This design was run with a modified .lib file in place of the original IHP SG13G2 PDK's. Gate delays, capacitances and power were changed (see the excerpt below), so these are not the results of the original IHP SG13G2. The PDK's .lef, .gds and wire RC files are unchanged.

<file path="src/rtl/regfile_write_arbiter_if.sv">
// Writeback/MDU/register-file signal bundle around the write-port arbiter.
// The master side is the pipeline plus MDU environment. The slave side is the arbiter.
interface regfile_write_arbiter_if #(
  parameter int XLEN = 32
);
  logic            W_reg_write;
  logic [4:0]      W_rd_addr;
  logic [XLEN-1:0] W_rd;
  logic            mdu_valid;
  logic            mdu_ready;
  logic [4:0]      mdu_rd_addr;
  logic [XLEN-1:0] mdu_result;
  logic            rf_we;
  logic [4:0]      rf_waddr;
  logic [XLEN-1:0] rf_wdata;
  logic            W_stall_req;
  logic            mdu_pending;

  modport master (
    output W_reg_write, W_rd_addr, W_rd, mdu_valid, mdu_rd_addr, mdu_result,
    input  mdu_ready, rf_we, rf_waddr, rf_wdata, W_stall_req, mdu_pending
  );

  modport slave (
    input  W_reg_write, W_rd_addr, W_rd, mdu_valid, mdu_rd_addr, mdu_result,
    output mdu_ready, rf_we, rf_waddr, rf_wdata, W_stall_req, mdu_pending
  );
endinterface

</file>
<file path="src/rtl/regfile_write_arbiter.sv">
// Shares the register-file write port between Writeback and a buffered MDU result stream.
// Starvation of the MDU is bounded by forcing a Writeback freeze slot.
module regfile_write_arbiter #(
  parameter int XLEN         = 32,
  parameter int FIFO_DEPTH   = 2,
  parameter int STARVE_LIMIT = 4
) (
  input logic                    clk,
  input logic                    rst,
  regfile_write_arbiter_if.slave bus
);
  localparam int PTR_W = (FIFO_DEPTH > 1) ? $clog2(FIFO_DEPTH) : 1;
  localparam int CNT_W = $clog2(FIFO_DEPTH + 1);
  localparam int ST_W  = $clog2(STARVE_LIMIT + 1);

  logic [4:0]      addr_q [FIFO_DEPTH];
  logic [XLEN-1:0] data_q [FIFO_DEPTH];
  logic [PTR_W-1:0] rd_ptr, wr_ptr;
  logic [CNT_W-1:0] count;
  logic [ST_W-1:0]  starve_cnt;

  logic not_empty, not_full, pipe_use, force_slot, drain, push;

  assign not_empty  = (count != '0);
  assign not_full   = (count != CNT_W'(FIFO_DEPTH));
  assign pipe_use   = bus.W_reg_write && (bus.W_rd_addr != 5'd0);
  assign force_slot = not_empty && (starve_cnt == ST_W'(STARVE_LIMIT));
  assign push       = bus.mdu_valid && bus.mdu_ready;

  always_comb begin
    drain           = 1'b0;
    bus.rf_we       = 1'b0;
    bus.rf_waddr    = '0;
    bus.rf_wdata    = '0;
    bus.W_stall_req = 1'b0;
    bus.mdu_ready   = 1'b0;
    bus.mdu_pending = 1'b0;
    if (!rst) begin
      bus.mdu_ready   = not_full;
      bus.mdu_pending = not_empty;
      if (force_slot) begin
        bus.W_stall_req = 1'b1;
        drain           = 1'b1;
      end else if (pipe_use) begin
        bus.rf_we    = 1'b1;
        bus.rf_waddr = bus.W_rd_addr;
        bus.rf_wdata = bus.W_rd;
      end else if (not_empty) begin
        drain = 1'b1;
      end
      // An x0 head still takes the slot and is dropped without a write.
      if (drain) begin
        bus.rf_we    = (addr_q[rd_ptr] != 5'd0);
        bus.rf_waddr = addr_q[rd_ptr];
        bus.rf_wdata = data_q[rd_ptr];
      end
    end
  end

  always_ff @(posedge clk) begin
    if (rst) begin
      rd_ptr     <= '0;
      wr_ptr     <= '0;
      count      <= '0;
      starve_cnt <= '0;
    end else begin
      if (push) begin
        addr_q[wr_ptr] <= bus.mdu_rd_addr;
        data_q[wr_ptr] <= bus.mdu_result;
        wr_ptr         <= wr_ptr + PTR_W'(1);
      end
      if (drain) rd_ptr <= rd_ptr + PTR_W'(1);
      count <= count + CNT_W'(push) - CNT_W'(drain);
      if (drain || !not_empty)
        starve_cnt <= '0;
      else if (pipe_use && (starve_cnt != ST_W'(STARVE_LIMIT)))
        starve_cnt <= starve_cnt + ST_W'(1);
    end
  end
endmodule
</file>
<file path="src/flat_wrapper.sv">
// flat-port wrapper written by rule: the top's interface ports become plain ports
module regfile_write_arbiter_flat 
#(
  parameter int XLEN         = 32,
  parameter int FIFO_DEPTH   = 2,
  parameter int STARVE_LIMIT = 4
)
  (clk, rst, bus_W_reg_write, bus_W_rd_addr, bus_W_rd, bus_mdu_valid, bus_mdu_rd_addr, bus_mdu_result, bus_mdu_ready, bus_rf_we, bus_rf_waddr, bus_rf_wdata, bus_W_stall_req, bus_mdu_pending);
  regfile_write_arbiter_if #(.XLEN(XLEN)) bus_i ();
  input logic clk;
  input logic rst;
  input wire logic [$bits(bus_i.W_reg_write)-1:0] bus_W_reg_write;
  input wire logic [$bits(bus_i.W_rd_addr)-1:0] bus_W_rd_addr;
  input wire logic [$bits(bus_i.W_rd)-1:0] bus_W_rd;
  input wire logic [$bits(bus_i.mdu_valid)-1:0] bus_mdu_valid;
  input wire logic [$bits(bus_i.mdu_rd_addr)-1:0] bus_mdu_rd_addr;
  input wire logic [$bits(bus_i.mdu_result)-1:0] bus_mdu_result;
  output wire logic [$bits(bus_i.mdu_ready)-1:0] bus_mdu_ready;
  output wire logic [$bits(bus_i.rf_we)-1:0] bus_rf_we;
  output wire logic [$bits(bus_i.rf_waddr)-1:0] bus_rf_waddr;
  output wire logic [$bits(bus_i.rf_wdata)-1:0] bus_rf_wdata;
  output wire logic [$bits(bus_i.W_stall_req)-1:0] bus_W_stall_req;
  output wire logic [$bits(bus_i.mdu_pending)-1:0] bus_mdu_pending;
  assign bus_i.W_reg_write = bus_W_reg_write;
  assign bus_i.W_rd_addr = bus_W_rd_addr;
  assign bus_i.W_rd = bus_W_rd;
  assign bus_i.mdu_valid = bus_mdu_valid;
  assign bus_i.mdu_rd_addr = bus_mdu_rd_addr;
  assign bus_i.mdu_result = bus_mdu_result;
  assign bus_mdu_ready = bus_i.mdu_ready;
  assign bus_rf_we = bus_i.rf_we;
  assign bus_rf_waddr = bus_i.rf_waddr;
  assign bus_rf_wdata = bus_i.rf_wdata;
  assign bus_W_stall_req = bus_i.W_stall_req;
  assign bus_mdu_pending = bus_i.mdu_pending;
  regfile_write_arbiter #(.XLEN(XLEN), .FIFO_DEPTH(FIFO_DEPTH), .STARVE_LIMIT(STARVE_LIMIT)) u_core (.clk(clk), .rst(rst), .bus(bus_i));
endmodule
</file>
<file path="config.mk">
export PLATFORM = ihp-sg13g2
export DESIGN_NAME = regfile_write_arbiter_flat
export DESIGN_NICKNAME = d
export VERILOG_FILES = /design/src/rtl/regfile_write_arbiter_if.sv /design/src/rtl/regfile_write_arbiter.sv /design/src/flat_wrapper.sv
export SDC_FILE = /design/constraint.sdc
export NUM_CORES = 1
export LEC_CHECK = 0
export BUFFER_PORTS_ARGS = -buffer_cell sg13g2_buf_4
export CAP_MARGIN = 20
export CORE_ASPECT_RATIO = 0.9
export CORE_MARGIN = 20
export CORE_UTILIZATION = 50
export CTS_BUF_LIST = sg13g2_buf_8
export DETAILED_ROUTE_END_ITERATION = 8
export LIB_FILES = /design/modified/sg13g2_stdcell_typ_1p20V_25C.lib
export PLACE_DENSITY = 0.79
export SLEW_MARGIN = 20
export SYNTH_ARGS = -nofsm -noshare
export SYNTH_HDL_FRONTEND = slang
export SYNTH_SLANG_ARGS = --single-unit
</file>
<file path="constraint.sdc">
create_clock -name clk -period 1.3 [get_ports clk]
set_clock_uncertainty 0.15 [all_clocks]
set_input_delay 0.195 -clock clk [delete_from_list [all_inputs] [get_ports clk]]
set_output_delay 0.195 -clock clk [all_outputs]
set_load 0.005 [all_outputs]
</file>
<file path="ihp-sg13g2_excerpts/config.mk">
# Excerpt of ihp-sg13g2/config.mk
# The design's config.mk overrides what is set with ?=.
export DONT_USE_CELLS += \
sg13g2_lgcp_1 \
sg13g2_sighold \
sg13g2_slgcp_1 \
sg13g2_dfrbp_2
export IO_PLACER_V ?= Metal2
export IO_PLACER_H ?= Metal3
export CORE_MARGIN ?= 17.5
export PLACE_DENSITY ?= 0.65
export MIN_ROUTING_LAYER    ?= Metal2
export MAX_ROUTING_LAYER    ?= Metal5
</file>
<file path="ihp-sg13g2_excerpts/tech.lef">
# Excerpt of ihp-sg13g2/lef/sg13g2_tech.lef
LAYER Metal2
  TYPE ROUTING ;
  DIRECTION VERTICAL ;
  PITCH 0.48 ;
  WIDTH 0.20 ;
END Metal2
LAYER Metal3
  TYPE ROUTING ;
  DIRECTION HORIZONTAL ;
  PITCH 0.42 ;
  WIDTH 0.20 ;
END Metal3
LAYER Metal4
  TYPE ROUTING ;
  DIRECTION VERTICAL ;
  PITCH 0.48 ;
  WIDTH 0.20 ;
END Metal4
LAYER Metal5
  TYPE ROUTING ;
  DIRECTION HORIZONTAL ;
  PITCH 0.42 ;
  WIDTH 0.20 ;
END Metal5
# Excerpt of ihp-sg13g2/lef/sg13g2_stdcell.lef
SITE CoreSite
  CLASS CORE ;
  SIZE 0.48 BY 3.78 ;
END CoreSite
</file>
<file path="ihp-sg13g2_excerpts/setRC.tcl">
# Excerpt of ihp-sg13g2/setRC.tcl
# kohm/um and pF/um, for estimates until the routed wires are extracted.
set_layer_rc -layer Metal2 -resistance 2.53519E-03 -capacitance 1.69121E-04
set_layer_rc -layer Metal3 -resistance 1.54329E-03 -capacitance 1.82832E-04
set_layer_rc -layer Metal4 -resistance 6.31424E-04 -capacitance 1.66454E-04
set_layer_rc -layer Metal5 -resistance 6.84051E-04 -capacitance 8.57431E-05
set_wire_rc -signal -resistance 2.07259E-03 -capacitance 1.73072E-04
set_wire_rc -clock -resistance 2.48603E-03 -capacitance 1.44812E-04
</file>
<file path="ihp-sg13g2_excerpts/modified/cells.lib">
/* modified .lib (not the original values) */
/* Excerpt of the modified library that the flow read. Cells: for some kinds of gate, the type with
   the most total area after synthesis. Some cells of the worst setup path after layout are
   included. Some of that path's arcs have their delay table, with only the index points near the
   path's slews and loads. Of an arc's conditions, only those that set its delay on the path are
   kept. The other tables are samples, cut to their first index points. Other cells, attributes and
   tables are omitted. */
/* /design/modified/sg13g2_stdcell_typ_1p20V_25C.lib (modified) */
library (sg13g2_stdcell_typ_1p20V_25C) {
  delay_model : table_lookup;
  capacitive_load_unit (1,pf);
  leakage_power_unit : "1pW";
  time_unit : "1ns";
  voltage_unit : "1V";
  input_threshold_pct_fall : 50;
  input_threshold_pct_rise : 50;
  nom_voltage : 1.2;
  output_threshold_pct_fall : 50;
  output_threshold_pct_rise : 50;
  slew_lower_threshold_pct_fall : 20;
  slew_lower_threshold_pct_rise : 20;
  slew_upper_threshold_pct_fall : 80;
  slew_upper_threshold_pct_rise : 80;
  power_lut_template (POWER_7x7ds1) {
    variable_1 : input_transition_time;
    variable_2 : total_output_net_capacitance;
  }
  lu_table_template (TIMING_DELAY_7x7ds1) {
    variable_1 : input_net_transition;
    variable_2 : total_output_net_capacitance;
  }
  power_lut_template (passive_POWER_7x1ds1) {
    variable_1 : input_transition_time;
  }
  cell (sg13g2_a21o_1) {
    area : 12.7008;
    cell_leakage_power : 261.188;
    pin (X) {
      direction : "output";
      function : "((A1*A2)+B1)";
      timing () {
        related_pin : "B1";
        timing_sense : positive_unate;
        timing_type : combinational;
        when : "(A1 * !A2)";
        cell_fall (TIMING_DELAY_7x7ds1) {
          index_1 ("0.0186, 0.0966, 0.174");
          index_2 ("0.001, 0.0234, 0.039");
          values ( \
            "0.111774, 0.191894, 0.236469", \
            "0.151962, 0.232543, 0.277513", \
            "0.181236, 0.263701, 0.30891" \
          );
        }
      }
      internal_power () {
        related_pin : "B1";
        rise_power (POWER_7x7ds1) {
          index_1 ("0.0186, 0.0966");
          index_2 ("0.001, 0.0234, 0.039");
          values ( \
            "0.00847486, 0.00903914, 0.00904108", \
            "0.00799208, 0.00847098, 0.00865281" \
          );
        }
      }
    }
    pin (A1) {
      direction : "input";
      capacitance : 0.00301651;
    }
    pin (A2) {
      direction : "input";
      capacitance : 0.00311615;
    }
    pin (B1) {
      direction : "input";
      capacitance : 0.00292111;
    }
  }
  cell (sg13g2_and2_1) {
    area : 9.072;
    cell_leakage_power : 177.517;
    pin (X) {
      direction : "output";
      function : "(A*B)";
      timing () {
        related_pin : "A";
        timing_sense : positive_unate;
        timing_type : combinational;
        cell_rise (TIMING_DELAY_7x7ds1) {
          index_1 ("0.0186, 0.0966");
          index_2 ("0.001, 0.0234, 0.039");
          values ( \
            "0.0649715, 0.13238, 0.175209", \
            "0.0965175, 0.16488, 0.207635" \
          );
        }
      }
    }
    pin (A) {
      direction : "input";
      capacitance : 0.00244086;
    }
    pin (B) {
      direction : "input";
      capacitance : 0.00243468;
    }
  }
  cell (sg13g2_buf_16) {
    area : 45.36;
    pin (X) {
      direction : "output";
      function : "A";
      timing () {
        related_pin : "A";
        timing_sense : positive_unate;
        timing_type : combinational;
        cell_rise (TIMING_DELAY_7x7ds1) {
          index_1 ("0.0186, 0.0966");
          index_2 ("0.001, 0.3744, 0.624");
          values ( \
            "0.0470145, 0.109151, 0.146163", \
            "0.0786324, 0.141772, 0.178705" \
          );
        }
      }
    }
    pin (A) {
      direction : "input";
      capacitance : 0.0139809;
    }
  }
  cell (sg13g2_buf_8) {
    area : 23.5872;
    cell_leakage_power : 1136.01;
    pin (X) {
      direction : "output";
      function : "A";
    }
    pin (A) {
      direction : "input";
      capacitance : 0.00702394;
    }
  }
  cell (sg13g2_dfrbpq_1) {
    area : 48.9888;
    cell_leakage_power : 673.881;
    pin (Q) {
      direction : "output";
      function : "IQ";
    }
    pin (CLK) {
      direction : "input";
      capacitance : 0.00282507;
      internal_power () {
        rise_power (passive_POWER_7x1ds1) {
          index_1 ("0.0186, 0.0966");
          values ( \
            "0.0174539, 0.0168436" \
          );
        }
      }
    }
    pin (D) {
      direction : "input";
      capacitance : 0.00144801;
    }
    pin (RESET_B) {
      direction : "input";
      capacitance : 0.00518839;
    }
    ff (IQ,IQN) {
      clear : "RESET_B'";
      clocked_on : "CLK";
      next_state : "D";
    }
  }
  cell (sg13g2_dfrbpq_2) {
    area : 50.8032;
    pin (Q) {
      direction : "output";
      function : "IQ";
      timing () {
        related_pin : "CLK";
        timing_sense : non_unate;
        timing_type : rising_edge;
        cell_rise (TIMING_DELAY_7x7ds1) {
          index_1 ("0.0186, 0.0966");
          index_2 ("0.001, 0.0468");
          values ( \
            "0.135658, 0.193788", \
            "0.166073, 0.224196" \
          );
        }
      }
    }
    pin (CLK) {
      direction : "input";
      capacitance : 0.00283464;
    }
    pin (D) {
      direction : "input";
      capacitance : 0.00145175;
    }
    pin (RESET_B) {
      direction : "input";
      capacitance : 0.00523333;
    }
    ff (IQ,IQN) {
      clear : "RESET_B'";
      clocked_on : "CLK";
      next_state : "D";
    }
  }
  cell (sg13g2_inv_1) {
    area : 5.4432;
    cell_leakage_power : 93.8748;
    pin (Y) {
      direction : "output";
      function : "!(A)";
      timing () {
        related_pin : "A";
        timing_sense : negative_unate;
        timing_type : combinational;
        cell_rise (TIMING_DELAY_7x7ds1) {
          index_1 ("0.0186, 0.0966");
          index_2 ("0.001, 0.0234, 0.039");
          values ( \
            "0.0162461, 0.0670686, 0.101228", \
            "0.0314684, 0.100629, 0.13615" \
          );
        }
      }
    }
    pin (A) {
      direction : "input";
      capacitance : 0.00335492;
    }
  }
  cell (sg13g2_mux2_1) {
    area : 18.144;
    cell_leakage_power : 295.607;
    pin (X) {
      direction : "output";
      function : "(!S*A0)+(S*A1)";
      timing () {
        related_pin : "A0";
        timing_sense : positive_unate;
        timing_type : combinational;
        cell_rise (TIMING_DELAY_7x7ds1) {
          index_1 ("0.0186, 0.0966");
          index_2 ("0.001, 0.0234");
          values ( \
            "0.0583219, 0.110455", \
            "0.0845385, 0.136917" \
          );
        }
      }
      internal_power () {
        related_pin : "S";
        rise_power (POWER_7x7ds1) {
          index_1 ("0.0186, 0.0966");
          index_2 ("0.001, 0.0234");
          values ( \
            "0.00816909, 0.00851163", \
            "0.00808689, 0.00841206" \
          );
        }
      }
    }
    pin (A0) {
      direction : "input";
      capacitance : 0.00264152;
    }
    pin (A1) {
      direction : "input";
      capacitance : 0.00274038;
    }
    pin (S) {
      direction : "input";
      capacitance : 0.00479779;
    }
  }
  cell (sg13g2_nand2_1) {
    area : 7.2576;
    cell_leakage_power : 77.9958;
    pin (Y) {
      direction : "output";
      function : "!(A*B)";
      timing () {
        related_pin : "A";
        timing_sense : negative_unate;
        timing_type : combinational;
        cell_rise (TIMING_DELAY_7x7ds1) {
          index_1 ("0.0186, 0.0966, 0.174");
          index_2 ("0.001, 0.0234");
          values ( \
            "0.0254442, 0.0972835", \
            "0.0489503, 0.145055", \
            "0.0606808, 0.182905" \
          );
        }
      }
    }
    pin (A) {
      direction : "input";
      capacitance : 0.00271277;
    }
    pin (B) {
      direction : "input";
      capacitance : 0.00279943;
    }
  }
  cell (sg13g2_nor2_2) {
    area : 10.8864;
    pin (Y) {
      direction : "output";
      function : "!(A+B)";
      timing () {
        related_pin : "A";
        timing_sense : negative_unate;
        timing_type : combinational;
        cell_fall (TIMING_DELAY_7x7ds1) {
          index_1 ("0.0186, 0.0966, 0.174");
          index_2 ("0.001, 0.0234, 0.039");
          values ( \
            "0.01797, 0.0386208, 0.051977", \
            "0.0371563, 0.0698942, 0.0864044", \
            "0.0479476, 0.0910389, 0.111783" \
          );
        }
      }
    }
    pin (A) {
      direction : "input";
      capacitance : 0.00562922;
    }
    pin (B) {
      direction : "input";
      capacitance : 0.00543619;
    }
  }
  cell (sg13g2_nor3_1) {
    area : 9.072;
    cell_leakage_power : 171.151;
    pin (Y) {
      direction : "output";
      function : "!(A+B+C)";
    }
    pin (A) {
      direction : "input";
      capacitance : 0.00292065;
    }
    pin (B) {
      direction : "input";
      capacitance : 0.00293159;
    }
    pin (C) {
      direction : "input";
      capacitance : 0.0028118;
    }
  }
  cell (sg13g2_o21ai_1) {
    area : 9.072;
    cell_leakage_power : 112.71;
    pin (Y) {
      direction : "output";
      function : "!((A1+A2)*B1)";
      timing () {
        related_pin : "A1";
        timing_sense : negative_unate;
        timing_type : combinational;
        cell_rise (TIMING_DELAY_7x7ds1) {
          index_1 ("0.0186, 0.0966, 0.174");
          index_2 ("0.001, 0.0234, 0.039");
          values ( \
            "0.0561469, 0.187847, 0.278027", \
            "0.0800926, 0.215067, 0.305484", \
            "0.0956626, 0.238363, 0.329111" \
          );
        }
      }
    }
    pin (A1) {
      direction : "input";
      capacitance : 0.0032704;
    }
    pin (A2) {
      direction : "input";
      capacitance : 0.00324038;
    }
    pin (B1) {
      direction : "input";
      capacitance : 0.00311334;
    }
  }
  cell (sg13g2_or2_1) {
    area : 9.072;
    cell_leakage_power : 135.576;
    pin (X) {
      direction : "output";
      function : "(A+B)";
      timing () {
        related_pin : "A";
        timing_sense : positive_unate;
        timing_type : combinational;
        cell_rise (TIMING_DELAY_7x7ds1) {
          index_1 ("0.0186, 0.0966, 0.174");
          index_2 ("0.001, 0.0234, 0.039");
          values ( \
            "0.0682037, 0.148033, 0.200587", \
            "0.113172, 0.193634, 0.246252", \
            "0.142171, 0.223685, 0.276254" \
          );
        }
      }
    }
    pin (A) {
      direction : "input";
      capacitance : 0.00264156;
    }
    pin (B) {
      direction : "input";
      capacitance : 0.00245792;
    }
  }
  cell (sg13g2_tiehi) {
    area : 7.2576;
    cell_leakage_power : 85.3572;
    pin (L_HI) {
      direction : "output";
      function : "1";
    }
  }
  cell (sg13g2_xnor2_1) {
    area : 14.5152;
    cell_leakage_power : 251.249;
    pin (Y) {
      direction : "output";
      function : "!(A^B)";
      timing () {
        related_pin : "A";
        timing_sense : non_unate;
        timing_type : combinational;
        cell_rise (TIMING_DELAY_7x7ds1) {
          index_1 ("0.0186, 0.0966, 0.174");
          index_2 ("0.001, 0.0234, 0.039");
          values ( \
            "0.0484125, 0.165909, 0.245949", \
            "0.0729246, 0.194539, 0.274902", \
            "0.088152, 0.219267, 0.300324" \
          );
        }
      }
    }
    pin (A) {
      direction : "input";
      capacitance : 0.00584666;
    }
    pin (B) {
      direction : "input";
      capacitance : 0.00529184;
    }
  }
}
</file>
(results with the modified .lib)
# The excerpt's cells in the synthesized netlist
[synth_cells_by_type]
columns = ["cell_type", "count", "total_area_um2"]
rows = [
  ["dfrbpq_1", 82, 4017.1],
  ["mux2_1", 76, 1378.9],
  ["a21o_1", 40, 508.0],
  ["nor3_1", 41, 372.0],
  ["buf_8", 14, 330.2],
  ["buf_16", 1, 45.4],
  ["inv_1", 8, 43.5],
  ["o21ai_1", 4, 36.3],
  ["or2_1", 2, 18.1],
  ["nand2_1", 2, 14.5],
  ["xnor2_1", 1, 14.5],
  ["and2_1", 1, 9.1],
  ["tiehi", 1, 7.3],
  ["types not in the excerpt (17)", 118, 1123.1],
  ["total", 391, 7918.0],
]

# Worst setup path after layout, arc by arc
# Extracted parasitics: loads include the wires, and delays are computed at the effective capacitance, not at the whole load.
[layout_path_start]
kind = "reg-to-output"
launch_clk_at_ns = 0.1697
[layout_arcs]
columns = ["cell_type", "pins", "edges", "wire_delay_in_ns", "input_slew_ns", "load_pF", "cell_delay_ns", "out_arrival_ns"]
rows = [
  ["dfrbpq_2", "CLK -> Q", "rise -> rise", 0.0000, 0.0241, 0.0103, 0.1496, 0.3192],
  ["nor2_2", "A -> Y", "rise -> fall", 0.0001, 0.0286, 0.0073, 0.0266, 0.3460],
  ["a221oi_1", "B1 -> Y", "fall -> rise", 0.0001, 0.0180, 0.0093, 0.2102, 0.5563],
  ["buf_2", "A -> X", "rise -> rise", 0.0001, 0.2210, 0.0228, 0.1372, 0.6936],
  ["buf_8", "A -> X", "rise -> rise", 0.0002, 0.0519, 0.0576, 0.0788, 0.7726],
  ["buf_16", "A -> X", "rise -> rise", 0.0009, 0.0348, 0.0202, 0.0568, 0.8303],
  ["nor3_2", "C -> Y", "rise -> fall", 0.0002, 0.0166, 0.0044, 0.0192, 0.8497],
  ["a21o_1", "B1 -> X", "fall -> fall", 0.0000, 0.0313, 0.0083, 0.1443, 0.9940],
  ["buf_4", "A -> X", "fall -> fall", 0.0001, 0.0516, 0.0086, 0.0702, 1.0643],
]
[layout_capture]
t_arrival_ns = 1.0645
required_ns = 0.9550
slack_ns = -0.1095

(results with the modified .lib)
==> impl_metrics.yaml <==
clock_network:
  clock-sinks: 82
  cts_buffers: 17
  cts-htree-levels: 4
  clk_latency_ns: 0.17
  clk_transition_reported_paths_ns: 0.03
  cts_root_buffer: "buf_8"
  cts_tree: "done"
  cts_buffer_depth: 2
global_routing:
  grt_pass1_vias: 3948
  grt_max_degree: 17
  grt_pass1_wl_um: 26300
  antenna_found_initial: 0
  track_usage_pct: 8.50
  gr-total-overflow: 0
placed_design:
  place_area_um2: 10200
  port_buffers: 118
  gp_congestion: 0.547
  placedCellCount: 621
  dpl.hpwl_um: 13300
floorplanning:
  num_io_pins: 119
  tap_cells: 0
  die_area_um2: 27500
  fp.dieH_um: 159
  initial_utilization_pct: 52.7
  chipWidth_um: 173
  core_um2: 15000
  rows: 30
route:
  wl_metal4_um: 261
  drt_pre_antenna_iters: 4
  dr_wl_metal3_um: 7190
  ant_nets: 0
  drt_iter0_drc: 151
  drc_errors: 0
  detail_route.wl_per_cell_um: 25.9
  wirelength_metal2_um: 10100
  vias: 3607
  routed_wl_um: 17600
  viasPerCell: 5.30
worst_setup_path:
  r2r_start: "u_core.starve_cnt[0]$_SDFFE_PP0P_"
  r2r-end: "u_core.count[1]$_SDFF_PP0_"
  crit_arrival_ns: 1.06
  cp-start-kind: "flop"
  rrSetupSlack_ns: 0.11
  crit_end: "bus_rf_wdata[27]"
  crit_start: "u_core.starve_cnt[0]$_SDFFE_PP0P_"
  cp-end-kind: "output pin"
  worstSetupPathType: "reg2out"
  rr_worst_depth: 8
  cp_max_fo: 6
  cp_data_required_time_ns: 0.95
sta:
  clock.fmax_ghz: 0.709
  worst_pin_slew_ns: 0.221
  rsz0062_at_grt: "true"
  slew-limit-headroom_pct: 91.2
  fanout_violations: 1
  drv_slew: 0
  finalSetupViolations: 38
  fin_crit_sh_pct: 108
  hold_viol: 0
  period_minus_slack_ns: 1.41
  fin_ws_ns: -0.109
final_layout:
  multi_input_area_um2: 3530
  instances_no_fill: 681
  stdcell_area_um2: 11600
  ff_latch_area_um2: 4020
  fillers: 584
  diodes: 0
  fin_nets: 747
  drive_above_1_share_pct: 31.9
  area_growth_pct: 46.3
status:
  status: "finished, violations left"
  violations: "max-fanout violations, negative setup slack"
synth:
  yosys.area.top_type: "dfrbpq_1"
  synth.avg_cell_area_um2: 20.3
  synthTopCellsByArea: "dfrbpq_1, mux2_1, a21o_1"
  syn_area_um2: 7920
  seq_area_frac_synth_pct: 50.7
  synth_top_cell_area_share_pct: 50.7
  ys.flop_type: "dfrbpq_1"
  ys.warnings.count: 1
  ys_ff_latch: 82
  synthTopCellsByCount: "dfrbpq_1, mux2_1, nor3_1"
  yosysMostFrequentCell: "dfrbpq_1"
  synth.distinct_cells: 30
  syn_inst: 391
power_and_ir_drop:
  leakage_nw: 487
  power_per_cell_area_nw_per_um2: 841
  ir_drop_mv: 6.52
flow_run:
  cap_violations: 0
worst_hold_path:
  hold_class: "in2reg"
  min_from: "bus_mdu_result[29]"
worst max-delay path, cell delays in order (launching register included):
cell	delay [ns]
dfrbpq_2	0.15
nor2_2	0.03
a221oi_1	0.21
buf_2	0.14
buf_8	0.08
buf_16	0.06
nor3_2	0.02
a21o_1	0.14
buf_4	0.07
kinds of logic after synthesis:
group | after synthesis | share of synthesized area (%)
simple gates | 103 | 12.0
compound gates | 85 | 11.7
buf+inv | 42 | 7.72
other cells | 1 | 0.0917
flops | 82 | 50.7
mux | 76 | 17.4
xor+xnor | 2 | 0.367
how the worst min path moves through the flow:
stage / endpoint / slack, ns / cells after the start
after detailed placement: u_core.data_q[0][19]$_DFFE_PP_ / 0.09 / 1
after floorplan: u_core.data_q[0][0]$_DFFE_PP_ / 0.08 / 1
after CTS: u_core.data_q[0][25]$_DFFE_PP_ / 0.009 / 2
after global routing: u_core.data_q[1][24]$_DFFE_PP_ / 0.002 / 2
after global placement: u_core.data_q[0][28]$_DFFE_PP_ / 0.09 / 1
final: u_core.data_q[0][29]$_DFFE_PP_ / 0.02 / 2
metal layers:
| layer | vias to the layer above | global-route usage, % | part of all wire, % |
|---|---|---|---|
| Metal1 | 1929 | - | - |
| Metal2 | 1631 | 21.4 | 58 |
| Metal3 | 45 | 13.2 | 41 |
| Metal4 | 2 | 0.160 | 1.5 |
| Metal5 | - | 0 | 0.068 |
power breakdown:
| part | internal (mW) | switching, mW |
|---|---|---|
| Clock | 0.899 | 0.670 |
| Combinational | 0.755 | 0.454 |
| Sequential | 6.72 | 0.241 |
| Total | 8.37 | 1.36 |
area by class of cell:
type                    instances  area share (%)
tie cells                      82            5.14
clock inverters                14           0.658
flip-flops and latches         82            34.7
multi-input cells             266            30.4
inverters                       8           0.376
repair buffers                212            25.2
clock buffers                  17            3.46
state kept, by name, indices dropped and copies added, names as in the netlist, named ones only:
name and flops:
u_core.addr_q 10, u_core.data_q 64, u_core.rd_ptr 1, u_core.wr_ptr 1, u_core.count 2, u_core.starve_cnt 3
what timing repair did:
| item | 4_1_cts | 5_1_grt |
|---|---|---|
| pin swaps | 16 | 9 |
| cloned | 0 | 0 |
| endpoints found under the hold margin | 1 | 22 |
| resized for setup | 66 | 10 |
| setup buffers | 12 | 2 |
| setup endpoints to repair | 38 | 39 |
| hold buffers | 1 | 14 |
cell usage in the layout (no fill, tap or decap):
cell type / synthesis / layout
buf_4: 7 / 120
tiehi: 1 / 82
dfrbpq_1: 82 / 78
mux2_1: 76 / 76
a21o_1: 40 / 40
a21oi_1: 39 / 39
nor2b_1: 37 / 37
buf_1: 10 / 37
nor3_2: 1 / 32
buf_2: 2 / 27
buf_8: 14 / 25
inv_1: 8 / 22
dlygate4sd3_1: 0 / 15
nor3_1: 41 / 10
nor2_1: 10 / 8
buf_16: 1 / 5
o21ai_1: 4 / 4
dfrbpq_2: 0 / 4
nor2_2: 0 / 2
or2_1: 2 / 2
nor4_2: 1 / 2
nor4_1: 3 / 2
nand2_1: 2 / 2
a221oi_1: 1 / 1
and2_1: 1 / 1
a22oi_1: 1 / 1
nand2b_1: 1 / 1
nand3b_1: 1 / 1
nand3_1: 1 / 1
or4_1: 1 / 1
xnor2_1: 1 / 1
xor2_1: 1 / 1
or3_1: 1 / 1
stage by stage:
step | hold WS (ns) | util (%) | total power, mW | worst slack (ns) | setup TNS (ns)
final | 0.0237 | 77.1 | 9.74 | -0.109 | -3.05
after CTS | 0.00917 | 74.8 | 9.71 | -0.0617 | -1.76
after global placement | 0.0876 | 67.7 | 7.98 | -0.118 | -3.40
after global routing | 0.00243 | 77.1 | 10.0 | -0.204 | -6.70
after floorplan | 0.0807 | - | 7.64 | 0.171 | 0
after detailed placement | 0.0889 | 67.7 | 8.04 | -0.155 | -4.54
No activity file was read; power rests on OpenSTA's default activity.
